<file path="src/rtl/fetch_pkg.sv">
// Shared fetch-path definitions: PC select/source codes, sequencer states, control payload.
package fetch_pkg;

  localparam int unsigned SEL_W   = 2;
  localparam int unsigned PLACE_W = 4;
  localparam int unsigned IDX_W   = 3;
  localparam int unsigned CNT_W   = 3;

  // pc_select codes
  localparam logic [SEL_W-1:0] SEL_HOLD = 2'b00;
  localparam logic [SEL_W-1:0] SEL_INC1 = 2'b01;
  localparam logic [SEL_W-1:0] SEL_INC2 = 2'b10;

  // pc_place codes
  localparam logic [PLACE_W-1:0] PLACE_SEQ  = 4'b0000;
  localparam logic [PLACE_W-1:0] PLACE_ZERO = 4'b0001;
  localparam logic [PLACE_W-1:0] PLACE_IVT  = 4'b0101;
  localparam logic [PLACE_W-1:0] PLACE_RET  = 4'b0110;
  localparam logic [PLACE_W-1:0] PLACE_CALL = 4'b0111;
  localparam logic [PLACE_W-1:0] PLACE_INST = 4'b1000;

  typedef enum logic [1:0] {
    ST_RUN  = 2'd0,
    ST_SAVE = 2'd1,
    ST_VECT = 2'd2,
    ST_HALT = 2'd3
  } seq_state_e;

  // Control word presented to the fetch stage each cycle
  typedef struct packed {
    logic [SEL_W-1:0]   sel;
    logic [PLACE_W-1:0] place;
    logic               flush;
    logic               save_pc;
    logic               int_ack;
  } seq_ctrl_t;

endpackage

</file>
<file path="src/rtl/fetch_sequencer_if.sv">
// Decode-to-sequencer request lines and sequencer-to-fetch control lines.
interface fetch_sequencer_if;
  import fetch_pkg::*;

  logic               stall;
  logic               wide_inst;
  logic               jmp_taken;
  logic               call_req;
  logic               ret_req;
  logic               hlt;
  logic               int_req;
  logic [IDX_W-1:0]   int_index_in;

  logic [SEL_W-1:0]   pc_select;
  logic [PLACE_W-1:0] pc_place;
  logic [IDX_W-1:0]   index;
  logic               int_ack;
  logic               flush;
  logic               save_pc;

  modport master (
    output stall, wide_inst, jmp_taken, call_req, ret_req, hlt, int_req, int_index_in,
    input  pc_select, pc_place, index, int_ack, flush, save_pc
  );

  modport slave (
    input  stall, wide_inst, jmp_taken, call_req, ret_req, hlt, int_req, int_index_in,
    output pc_select, pc_place, index, int_ack, flush, save_pc
  );

endinterface

</file>
<file path="src/rtl/int_latch.sv">
// Interrupt pending flag and vector index capture; the acknowledge clear beats a new request.
module int_latch
  import fetch_pkg::*;
(
  input  logic             clk,
  input  logic             rst,
  input  logic             int_req,
  input  logic [IDX_W-1:0] int_index_in,
  input  logic             clr,
  output logic             pending,
  output logic [IDX_W-1:0] index
);

  logic             pending_q, pending_d;
  logic [IDX_W-1:0] index_q, index_d;

  // Capture only when nothing is pending; later requests wait for the clear
  always_comb begin
    pending_d = pending_q;
    index_d   = index_q;
    if (clr) begin
      pending_d = 1'b0;
    end else if (!pending_q && int_req) begin
      pending_d = 1'b1;
      index_d   = int_index_in;
    end
  end

  // Pending/index registers
  always_ff @(posedge clk) begin
    if (rst) begin
      pending_q <= 1'b0;
      index_q   <= '0;
    end else begin
      pending_q <= pending_d;
      index_q   <= index_d;
    end
  end

  assign pending = pending_q;
  assign index   = index_q;

endmodule

</file>
<file path="src/rtl/fetch_sequencer.sv">
// Fetch PC sequencer: chooses the next-PC source each cycle and runs the interrupt
// save/vector sequence. Define FETCH_SEQ_INT_EN to build the interrupt logic
// (pending latch, save counter, SAVE and VECT); without it int_req is ignored and
// HALT is left only through reset.
module fetch_sequencer
  import fetch_pkg::*;
#(
  parameter int unsigned INT_SAVE_CYCLES = 2
) (
  input  logic            clk,
  input  logic            rst,
  fetch_sequencer_if.slave bus
);

  seq_state_e       state_q, state_d;
  seq_ctrl_t        ctrl_c;
  logic             pending_c;
  logic [IDX_W-1:0] index_c;
  logic             take_int_c;
  logic             int_ack_c;

`ifdef FETCH_SEQ_INT_EN
  logic [CNT_W-1:0] cnt_q, cnt_d;

  int_latch u_int_latch (
    .clk          (clk),
    .rst          (rst),
    .int_req      (bus.int_req),
    .int_index_in (bus.int_index_in),
    .clr          (int_ack_c),
    .pending      (pending_c),
    .index        (index_c)
  );

  // Save-phase cycle counter
  always_ff @(posedge clk) begin
    if (rst) begin
      cnt_q <= '0;
    end else begin
      cnt_q <= cnt_d;
    end
  end
`else
  logic unused_int;

  assign pending_c  = 1'b0;
  assign index_c    = '0;
  assign unused_int = ^{bus.int_req, bus.int_index_in, CNT_W'(INT_SAVE_CYCLES)};
`endif

  // A pending interrupt is only taken from RUN once the hazard stall clears
  assign take_int_c = pending_c & ~bus.stall;

  // State register
  always_ff @(posedge clk) begin
    if (rst) begin
      state_q <= ST_RUN;
    end else begin
      state_q <= state_d;
    end
  end

  // Next-state logic
  always_comb begin
    state_d = state_q;
`ifdef FETCH_SEQ_INT_EN
    cnt_d   = '0;
`endif
    unique case (state_q)
      ST_RUN: begin
        if (take_int_c) begin
          state_d = ST_SAVE;
        end else if (bus.hlt &&
                     !(bus.ret_req || bus.call_req || bus.jmp_taken || bus.stall)) begin
          state_d = ST_HALT;
        end
      end
`ifdef FETCH_SEQ_INT_EN
      ST_SAVE: begin
        if (cnt_q == CNT_W'(INT_SAVE_CYCLES - 1)) begin
          state_d = ST_VECT;
        end else begin
          cnt_d = cnt_q + CNT_W'(1);
        end
      end
      ST_VECT: begin
        state_d = ST_RUN;
      end
      ST_HALT: begin
        if (pending_c) begin
          state_d = ST_SAVE;
        end
      end
`else
      ST_HALT: begin
        state_d = ST_HALT;
      end
`endif
      default: begin
        state_d = ST_RUN;
      end
    endcase
  end

  // Output decode from state and current requests; reset forces the load-0 vector
  always_comb begin
    ctrl_c       = '0;
    ctrl_c.sel   = SEL_INC1;
    ctrl_c.place = PLACE_SEQ;
    if (rst) begin
      ctrl_c.sel   = SEL_HOLD;
      ctrl_c.place = PLACE_ZERO;
      ctrl_c.flush = 1'b1;
    end else begin
      unique case (state_q)
        ST_RUN: begin
          if (take_int_c) begin
            ctrl_c.sel = SEL_HOLD;
          end else if (bus.ret_req) begin
            ctrl_c.place = PLACE_RET;
            ctrl_c.flush = 1'b1;
          end else if (bus.call_req) begin
            ctrl_c.place = PLACE_CALL;
            ctrl_c.flush = 1'b1;
          end else if (bus.jmp_taken) begin
            ctrl_c.place = PLACE_INST;
            ctrl_c.flush = 1'b1;
          end else if (bus.stall || bus.hlt) begin
            ctrl_c.sel = SEL_HOLD;
          end else if (bus.wide_inst) begin
            ctrl_c.sel = SEL_INC2;
          end
        end
`ifdef FETCH_SEQ_INT_EN
        ST_SAVE: begin
          ctrl_c.sel     = SEL_HOLD;
          ctrl_c.save_pc = 1'b1;
          ctrl_c.flush   = 1'b1;
        end
        ST_VECT: begin
          ctrl_c.sel     = SEL_HOLD;
          ctrl_c.place   = PLACE_IVT;
          ctrl_c.int_ack = 1'b1;
          ctrl_c.flush   = 1'b1;
        end
`endif
        default: begin
          ctrl_c.sel = SEL_HOLD;
        end
      endcase
    end
  end

  assign int_ack_c     = ctrl_c.int_ack;
  assign bus.pc_select = ctrl_c.sel;
  assign bus.pc_place  = ctrl_c.place;
  assign bus.flush     = ctrl_c.flush;
  assign bus.save_pc   = ctrl_c.save_pc;
  assign bus.int_ack   = int_ack_c;
  assign bus.index     = rst ? '0 : index_c;

endmodule

</file>
<file path="src/flat_wrapper.sv">
// flat-port wrapper written by rule: the top's interface ports become plain ports
module fetch_sequencer_flat import fetch_pkg::*;
#(
  parameter int unsigned INT_SAVE_CYCLES = 2
)
  (clk, rst, bus_stall, bus_wide_inst, bus_jmp_taken, bus_call_req, bus_ret_req, bus_hlt, bus_int_req, bus_int_index_in, bus_pc_select, bus_pc_place, bus_index, bus_int_ack, bus_flush, bus_save_pc);
  fetch_sequencer_if bus_i ();
  input  logic clk;
  input  logic rst;
  input wire logic [$bits(bus_i.stall)-1:0] bus_stall;
  input wire logic [$bits(bus_i.wide_inst)-1:0] bus_wide_inst;
  input wire logic [$bits(bus_i.jmp_taken)-1:0] bus_jmp_taken;
  input wire logic [$bits(bus_i.call_req)-1:0] bus_call_req;
  input wire logic [$bits(bus_i.ret_req)-1:0] bus_ret_req;
  input wire logic [$bits(bus_i.hlt)-1:0] bus_hlt;
  input wire logic [$bits(bus_i.int_req)-1:0] bus_int_req;
  input wire logic [$bits(bus_i.int_index_in)-1:0] bus_int_index_in;
  output wire logic [$bits(bus_i.pc_select)-1:0] bus_pc_select;
  output wire logic [$bits(bus_i.pc_place)-1:0] bus_pc_place;
  output wire logic [$bits(bus_i.index)-1:0] bus_index;
  output wire logic [$bits(bus_i.int_ack)-1:0] bus_int_ack;
  output wire logic [$bits(bus_i.flush)-1:0] bus_flush;
  output wire logic [$bits(bus_i.save_pc)-1:0] bus_save_pc;
  assign bus_i.stall = bus_stall;
  assign bus_i.wide_inst = bus_wide_inst;
  assign bus_i.jmp_taken = bus_jmp_taken;
  assign bus_i.call_req = bus_call_req;
  assign bus_i.ret_req = bus_ret_req;
  assign bus_i.hlt = bus_hlt;
  assign bus_i.int_req = bus_int_req;
  assign bus_i.int_index_in = bus_int_index_in;
  assign bus_pc_select = bus_i.pc_select;
  assign bus_pc_place = bus_i.pc_place;
  assign bus_index = bus_i.index;
  assign bus_int_ack = bus_i.int_ack;
  assign bus_flush = bus_i.flush;
  assign bus_save_pc = bus_i.save_pc;
  fetch_sequencer #(.INT_SAVE_CYCLES(INT_SAVE_CYCLES)) u_core (.clk(clk), .rst(rst), .bus(bus_i));
endmodule
</file>
<file path="config.mk">
export PLATFORM = ihp-sg13g2
export DESIGN_NAME = fetch_sequencer_flat
export DESIGN_NICKNAME = d
export VERILOG_FILES = /design/src/rtl/fetch_pkg.sv /design/src/rtl/fetch_sequencer_if.sv /design/src/rtl/int_latch.sv /design/src/rtl/fetch_sequencer.sv /design/src/flat_wrapper.sv
export SDC_FILE = /design/constraint.sdc
export NUM_CORES = 1
export LEC_CHECK = 0
export ABC_AREA = 1
export BUFFER_PORTS_ARGS = -buffer_cell sg13g2_buf_2
export CORE_AREA = 20 20 83 86
export DETAILED_ROUTE_END_ITERATION = 7
export DIE_AREA = 0 0 103 106
export PLACE_DENSITY_LB_ADDON = 0.2
export SYNTH_ARGS = -nofsm -noshare
export SYNTH_HDL_FRONTEND = slang
export SYNTH_SLANG_ARGS = --single-unit
</file>
<file path="constraint.sdc">
create_clock -name clk -period 0.8 [get_ports clk]
set_input_delay 0.04 -clock clk [delete_from_list [all_inputs] [get_ports clk]]
set_output_delay 0.04 -clock clk [all_outputs]
set_load 0.02 [all_outputs]
</file>
**Yosys cells after proc, flatten, opt, wreduce, memory -nomap -nowiden**

Index checks and enable logic that the tools add are counted.

- Bits in registers: 2
- Logic and storage cells: 23
- Output and inout port bits: 12
- Input bits: 12

- Multiplexer cells: 13
- Equal/unequal tests: 2
- Reductions and logical operators: 7

Operator list:

| operator | count |
|---|---|
| 2-to-1 mux 5 bit | 4 |
| 2-to-1 mux 2 bit | 7 |
| 2-to-1 mux 7 bit | 1 |
| logical OR 1 bit | 4 |
| case mux 2 bit (2 select lines) | 1 |
| equality test 2 bit, second input constant | 1 |
| zero test 2 bit | 1 |
| inequality test 2 x 1 -> 1 bit, second input constant | 1 |
| logical AND 1 bit | 1 |
| zero test 1 bit | 1 |

**Logic depth before layout (Yosys ltp)**

Gate-level depths: netlist of run 1.

- Depth after elaboration: 7
- Depth in mapped cells: 5
- Gate-level depth less buffers: 5

**Least setup slack after synthesis of run 1**

OpenSTA, ideal clock, no wires.

- Path type: register -> output
- From: register u_core.state_q[0]
- To: output port bus_pc_place[2]
- Required time: 760 ps
- Arrival time: 622 ps
- Cell stages (with the launch flop): 5
- Buffers on the path: 1
- Path slack: 138 ps
- Cells stage by stage: dfrbpq_1 -> nor2_1 -> inv_1 -> nor2_1 -> buf_1

- Cells in the longest elaborated chain, start to end: 3

Ends and longest elaborated chain:

| what | line | text |
|---|---|---|
| from (decl) | fetch_sequencer.sv:15 | `seq_state_e state_q, state_d;` |
| from (signal assigned) | fetch_sequencer.sv:59 | `state_q <= state_d;` |
| zero test 2 bit | fetch_sequencer.sv:115 | `unique case (state_q)` |
| 2-to-1 mux 5 bit | fetch_sequencer.sv:115 |  |
| 2-to-1 mux 7 bit | fetch_sequencer.sv:110 | `if (rst) begin` |
| to (decl) | flat_wrapper.sv:19 | `output wire logic [$bits(bus_i.pc_place)-1:0] bus_pc_place;` |

Every way passes these cells.

**Worst setup path after layout of run 1**

- From: register u_core.state_q[0]
- To: output port bus_pc_place[3]

The elaborated chain is that of the path after synthesis.

==> impl_metrics.csv, run 1 <==
group,metric,value,unit
run_status,outcome,"finished clean",
power_and_ir_drop,p_per_area,343,nW/um^2
setup_path,cp_data_required_time,0.76,ns
drt,drt_pass1_iterations,2,
drt,drc,0,
synth,ys_warn_count,1,
setup_path,cp-start-kind,"flop",
sta,fmax,1560,MHz
floorplanning,io_pins,24,
sta,setup_tns,0,ns
place,post-place-cells,43,
min_path,hold_class,"in -> reg",
place,dp_hpwl,977,microns
synth,synth_seq_cells,1,
grt,antenna_found_initial,0,
grt,overflow,0,
drt,ant_nets,0,
power_and_ir_drop,p_sw_frac,0.314,
synth,synth_area,292,sq um
clocking,cts_setup_buffers,0,
power_and_ir_drop,p_int,0.0951,mW
final_layout,diodes,0,
job,cap_violations,0,
floorplanning,die_h,106,microns
final_layout,layout-drive-gt1-share,0.442,
drt,wl_per_cell,23.7,microns
sta,finClkSkew,0,ns
setup_path,arrival,0.60,ns
setup_path,r2r_cells,3,
clocking,insertion_delay,0,ns
setup_path,reg2reg_slack,0.28,ns
place,place.gp.congestion,0.489,
clocking,path_clk_slew,0,ns
setup_path,r2r_end,"u_core.state_q[0]",
final_layout,fin_cells,43,
floorplanning,core,3770,sq um
final_layout,area_growth,38.5,%
final_layout,largest_reg_flops,1,
drt,vias_per_cell,3.95,
grt,grt_max_degree,4,
sta,final_hold_viol_count,0,
grt,grt_pass1_vias,207,
power_and_ir_drop,comb_cell_power,0.0694,mW
floorplanning,die_w,103,microns
grt,grt_pass1_wl,1450,microns
setup_path,crit_type,"reg -> out",
final_layout,nNetsFinal,57,
setup_path,cp-startpoint,"u_core.state_q[0]",
drt,drtIter0Drc,5,
setup_path,crit_path_end_kind,"output pin",
sta,fin_crit_sh,0.802,
synth,ys_types,15,
setup_path,r2r_start,"u_core.state_q[0]",
power_and_ir_drop,power_frac_comb,0.500,
floorplanning,die-area,10900,sq um
final_layout,reg.largest.list,"u_core.state_q (1)",
power_and_ir_drop,cellLeakagePower,208,nW
sta,final.min_clock_period,0.641,ns
final_layout,regMostFlops,"u_core.state_q",
power_and_ir_drop,seq-power,0.0693,mW
power_and_ir_drop,top_power_group,"combinational cells",
setup_path,endpoint,"bus_pc_place[3]",
sta,fin_ws,0.159,ns
sta,slew_violations,0,
sta,drv_fanout,0,
sta,setup_viol,0,
floorplanning,rows,16,
power_and_ir_drop,seqPwrFrac,0.499,
place,io_buffers,14,
floorplanning,start_util,0.0774,
grt,grt_use_total,0.0127,
clocking,cts_resized,0,
clocking,cts_hold_buf,0,
place,dp_slack,0.164,ns
synth,yosysSeqAreaShare,0.168,
sta,maxSlewHeadroom,0.951,
sta,worstMarginPinSlew,0.123,ns
setup_path,cp_max_fo,3,
sta,grt_setup_unrepaired,"false",
drt,finalWirelength,1020,microns
floorplanning,n_tap_cell,0,
synth,netlist_instances,31,
power_and_ir_drop,p_sw,0.0436,mW
drt,vias,170,
synth,avgSynthCellArea,9.42,sq um
power_and_ir_drop,ir_worst_vdd,1260,uV
[kinds of logic (layout without fill, tap and decap cells)]
family | count (synthesis) | after routing | share of synthesized area
other cells | 2 | 6 | 0.0497
compound gates | 3 | 3 | 0.0932
buf+inv | 13 | 21 | 0.280
flops | 1 | 1 | 0.168
simple gates | 12 | 12 | 0.410
[through the flow]
step                      instance area, sq um  utilization  power (mW)  hold slack [ns]
final                                      405        0.107       0.139            0.259
after global routing                       405        0.107       0.147            0.285
after CTS                                  405        0.107       0.139            0.262
after detailed placement                   405        0.107       0.139            0.261
after global placement                     405        0.107       0.139            0.260
after floorplan                            321            -       0.115            0.142
[cell usage in the layout (no fill, tap or decap), drive strengths merged]
| cell | netlist | layout |
|---|---|---|
| nor2 | 4 | 4 |
| tiehi | 1 | 1 |
| nand3b | 1 | 1 |
| o21ai | 2 | 2 |
| a21oi | 1 | 1 |
| nor2b | 1 | 1 |
| nand2 | 4 | 4 |
| buf | 6 | 14 |
| nand4 | 1 | 1 |
| dfrbpq | 1 | 1 |
| tielo | 1 | 5 |
| inv | 7 | 7 |
| nor4 | 1 | 1 |
[power groups by stage]
| stage | registers, mW | logic, mW | clock network, mW |
|---|---|---|---|
| 2_1_floorplan | 0.0692 | 0.0453 | 0 |
| 3_3_place_gp | 0.0693 | 0.0698 | 0 |
| 3_5_place_dp | 0.0693 | 0.0700 | 0 |
| 4_1_cts | 0.0693 | 0.0701 | 0 |
| 5_1_grt | 0.0694 | 0.0779 | 0 |
[Yosys cell counts (all sizes together)]
| cell type | n | area share |
|---|---|---|
| inv | 7 | 0.13 |
| buf | 6 | 0.15 |
| nand2 | 4 | 0.14 |
| nor2 | 4 | 0.11 |
| o21ai | 2 | 0.062 |
| a21oi | 1 | 0.031 |
| dfrbpq | 1 | 0.17 |
| nand3b | 1 | 0.043 |
| nand4 | 1 | 0.037 |
| nor2b | 1 | 0.043 |
| nor4 | 1 | 0.037 |
| tiehi | 1 | 0.025 |
| tielo | 1 | 0.025 |
[cell type report]
class	instances	area (sq um)
fill	307	3370
multi-input combinational	15	147
timing repair buffer	14	127
sequential	1	49.0
tie	6	43.5
inverter	7	38.1
[layer usage]
metal,routed length (microns),track usage,part of all wire,up-vias
Metal4,0,0,0,0
Metal3,514,0.0224,0.50,0
Metal2,506,0.0294,0.50,65
Metal5,0,0,0,-
Metal1,-,-,-,105
[worst max-delay path, stage by stage (launching register included)]
cell	delay, ns
dfrbpq_1	0.16
nor2_1	0.11
inv_1	0.08
nor4_1	0.11
buf_2	0.14
[worst min path at each step]
stage	start	to	slack [ns]	cells past startpoint
global placement	rst	u_core.state_q[0]	0.26	4
finish	rst	u_core.state_q[0]	0.26	4
global route	rst	u_core.state_q[0]	0.28	4
floorplan	bus_call_req	bus_pc_place[3]	0.14	1
detailed placement	rst	u_core.state_q[0]	0.26	4
CTS	rst	u_core.state_q[0]	0.26	4
No activity file was read; power rests on OpenSTA's default activity.
==> run 2: changes to the inputs <==
ABC_AREA = 0   (was 1)
==> run 2 against run 1 <==
Compared with the run above:
- hold slack worse by 0.081 ns
- wire length down 7.3%
- synthesized cell count down 16%
- synthesized area down 8.7%
- sequential share of layout area increased by 0.81 points
==> impl_metrics.csv, run 2 <==
group,metric,value,unit
drt,vias_per_cell,3.71,
grt,grt_use_total,0.0115,
final_layout,nNetsFinal,52,
setup_path,cp-start-kind,"flop",
final_layout,layout_commonest_cell,"buf_2",
floorplanning,die-area,10900,sq um
clocking,cts_hold_buf,0,
floorplanning,die_w,103,microns
sta,worstMarginPinSlew,0.157,ns
min_path,hold_class,"in -> reg",
power_and_ir_drop,p_int,0.0955,mW
clocking,cts_resized,0,
sta,maxSlewHeadroom,0.937,
final_layout,layout_common_cells,"14 x buf_2, 5 x tielo, 4 x nor2_1",
sta,setup_tns,0,ns
floorplanning,io_pins,24,
sta,final.min_clock_period,0.656,ns
synth,netlist_instances,26,
power_and_ir_drop,seq-power,0.0702,mW
synth,yosys-top-cells-area,"dfrbpq_1 18%, buf_1 16%, nor2_1 11%, nand2b_1 6.8%, nor2b_1 6.8%",
drt,finalWirelength,946,microns
synth,synth_simple_gate_area_share,0.476,
grt,overflow,0,
final_layout,regMostFlops,"u_core.state_q",
synth,synth.most_common_cell,"buf_1",
drt,wl_per_cell,24.9,microns
synth,synth-compound-area-share,0.102,
floorplanning,n_tap_cell,0,
setup_path,cp_data_required_time,0.76,ns
floorplanning,die_h,106,microns
sta,slew_violations,0,
synth,ys_warn_count,1,
power_and_ir_drop,p_sw_frac,0.299,
power_and_ir_drop,p_sw,0.0409,mW
final_layout,n_fill_cell,297,
sta,setup_viol,0,
place,dp_hpwl,891,microns
sta,fmax,1520,MHz
synth,yosysSeqAreaShare,0.184,
power_and_ir_drop,ir_worst_vdd,580,uV
drt,drt_pass1_iterations,2,
synth,avgSynthCellArea,10.3,sq um
synth,synth_commonest_cells,"6 x buf_1, 4 x nor2_1, 2 x nand2b_1, 2 x nor2b_1, 2 x o21ai_1",
power_and_ir_drop,cellLeakagePower,211,nW
sta,grt_setup_unrepaired,"false",
final_layout,reg.largest.list,"u_core.state_q (1)",
power_and_ir_drop,seqPwrFrac,0.514,
clocking,insertion_delay,0,ns
drt,ant_nets,0,
place,placed_cell_area,379,sq um
floorplanning,start_util,0.0707,
synth,synth_comb_area_leader,"simple AND/OR/NAND/NOR gates",
grt,grt_pass1_wl,1320,microns
setup_path,cp_cell_sequence,"nor2_1 > and4_1 > buf_2",
drt,vias,141,
grt,antenna_found_initial,0,
job,cap_violations,0,
place,io_buffers,14,
drt,wl_metal2,672,microns
clocking,path_clk_slew,0,ns
synth,synth_seq_cells,1,
grt,grt_max_degree,5,
power_and_ir_drop,p_per_area,360,nW/um^2
final_layout,multi_input_area,154,sq um
final_layout,diodes,0,
setup_path,arrival,0.62,ns
final_layout,area_growth,42.2,%
setup_path,crit_slowest_cell,"and4_1",
clocking,cts_setup_buffers,0,
final_layout,layout-drive-gt1-share,0.395,
grt,grt_pass1_vias,164,
synth,synth_ff_type,"dfrbpq_1",
drt,wl_metal3,273,microns
synth,muxShareOfSynthArea,0,
final_layout,largest_reg_flops,1,
drt,wl_metal4,0,microns
synth,synth_top_area_cell,"dfrbpq_1",
drt,drc,0,
setup_path,crit_path_end_kind,"output pin",
synth,synth_area,267,sq um
final_layout,regArea,49.0,sq um
synth,synth_top_area_frac,0.184,
final_layout,final_area,379,sq um
synth,synth_xor_area_frac,0,
setup_path,cp_max_fo,4,
floorplanning,rows,16,
sta,fin_crit_sh,0.820,
power_and_ir_drop,comb_cell_power,0.0662,mW
power_and_ir_drop,top_power_group,"registers",
setup_path,crit_type,"reg -> out",
synth,ys_types,15,
floorplanning,core,3770,sq um
sta,drv_fanout,0,
run_status,outcome,"finished clean",
sta,finClkSkew,0,ns
sta,final_hold_viol_count,0,
setup_path,cp_slowest_stage_delay,0.19,ns
place,place.gp.congestion,0.480,
drt,drtIter0Drc,9,
power_and_ir_drop,power_frac_comb,0.484,
[run 2: changes by cell type after synthesis, moves of 2 or more]
| cell | change |
|---|---|
| inv_1 | -6 |
| nand2_2 | -3 |
| nand2b_1 | +2 |
| nor2b_1 | +2 |
[run 2: power by group through the flow]
stage	sequential, mW	clock (mW)	combinational, mW
floorplan	0.0701	0	0.0412
global placement	0.0702	0	0.0666
detailed placement	0.0702	0	0.0668
CTS	0.0702	0	0.0669
global route	0.0703	0	0.0739
[run 2: critical path: cells and delay by family, from the launching register on]
family	cells	cell delay, ns
buffers and inverters	1	0.10
DFF	1	0.18
and+or+nand+nor	2	0.34
[run 2: layout make-up]
class	count	share of cell area
inverters	1	0.0144
tie cells	6	0.115
multi-input cells	16	0.407
repair buffers	14	0.335
flip-flops and latches	1	0.129
[run 2: path summary, 6_finish.rpt]
path                        to  cells past startpoint               from  slack [ns]
max           bus_pc_select[1]                      3  u_core.state_q[0]        0.14
min          u_core.state_q[0]                      2                rst        0.18
max reg2reg  u_core.state_q[0]                      2  u_core.state_q[0]        0.38
min reg2reg  u_core.state_q[0]                      2  u_core.state_q[0]        0.31
[run 2: kinds of logic after synthesis]
kind of cell,after synthesis
flops,1
other cells,2
buf+inv,7
compound gates,3
simple gates,13
[run 2: metal layers]
layer | part of all wire | GRT usage | vias up
Metal2 | 0.71 | 0.0363 | 45
Metal5 | 0 | 0 | -
Metal3 | 0.29 | 0.0132 | 0
Metal1 | - | - | 96
Metal4 | 0 | 0 | 0
[run 2: metrics by stage]
| stage | worst slack [ns] | utilization | std cells | hold slack (ns) | total power, mW |
|---|---|---|---|---|---|
| 6_report | 0.144 | 0.100 | 38 | 0.178 | 0.137 |
| 5_1_grt | 0.0811 | 0.100 | 38 | 0.201 | 0.144 |
| 3_3_place_gp | 0.124 | 0.100 | 38 | 0.182 | 0.137 |
| 4_1_cts | 0.124 | 0.100 | 38 | 0.184 | 0.137 |
| 3_5_place_dp | 0.124 | 0.100 | 38 | 0.183 | 0.137 |
| 2_1_floorplan | 0.0852 | - | 30 | 0.0959 | 0.111 |
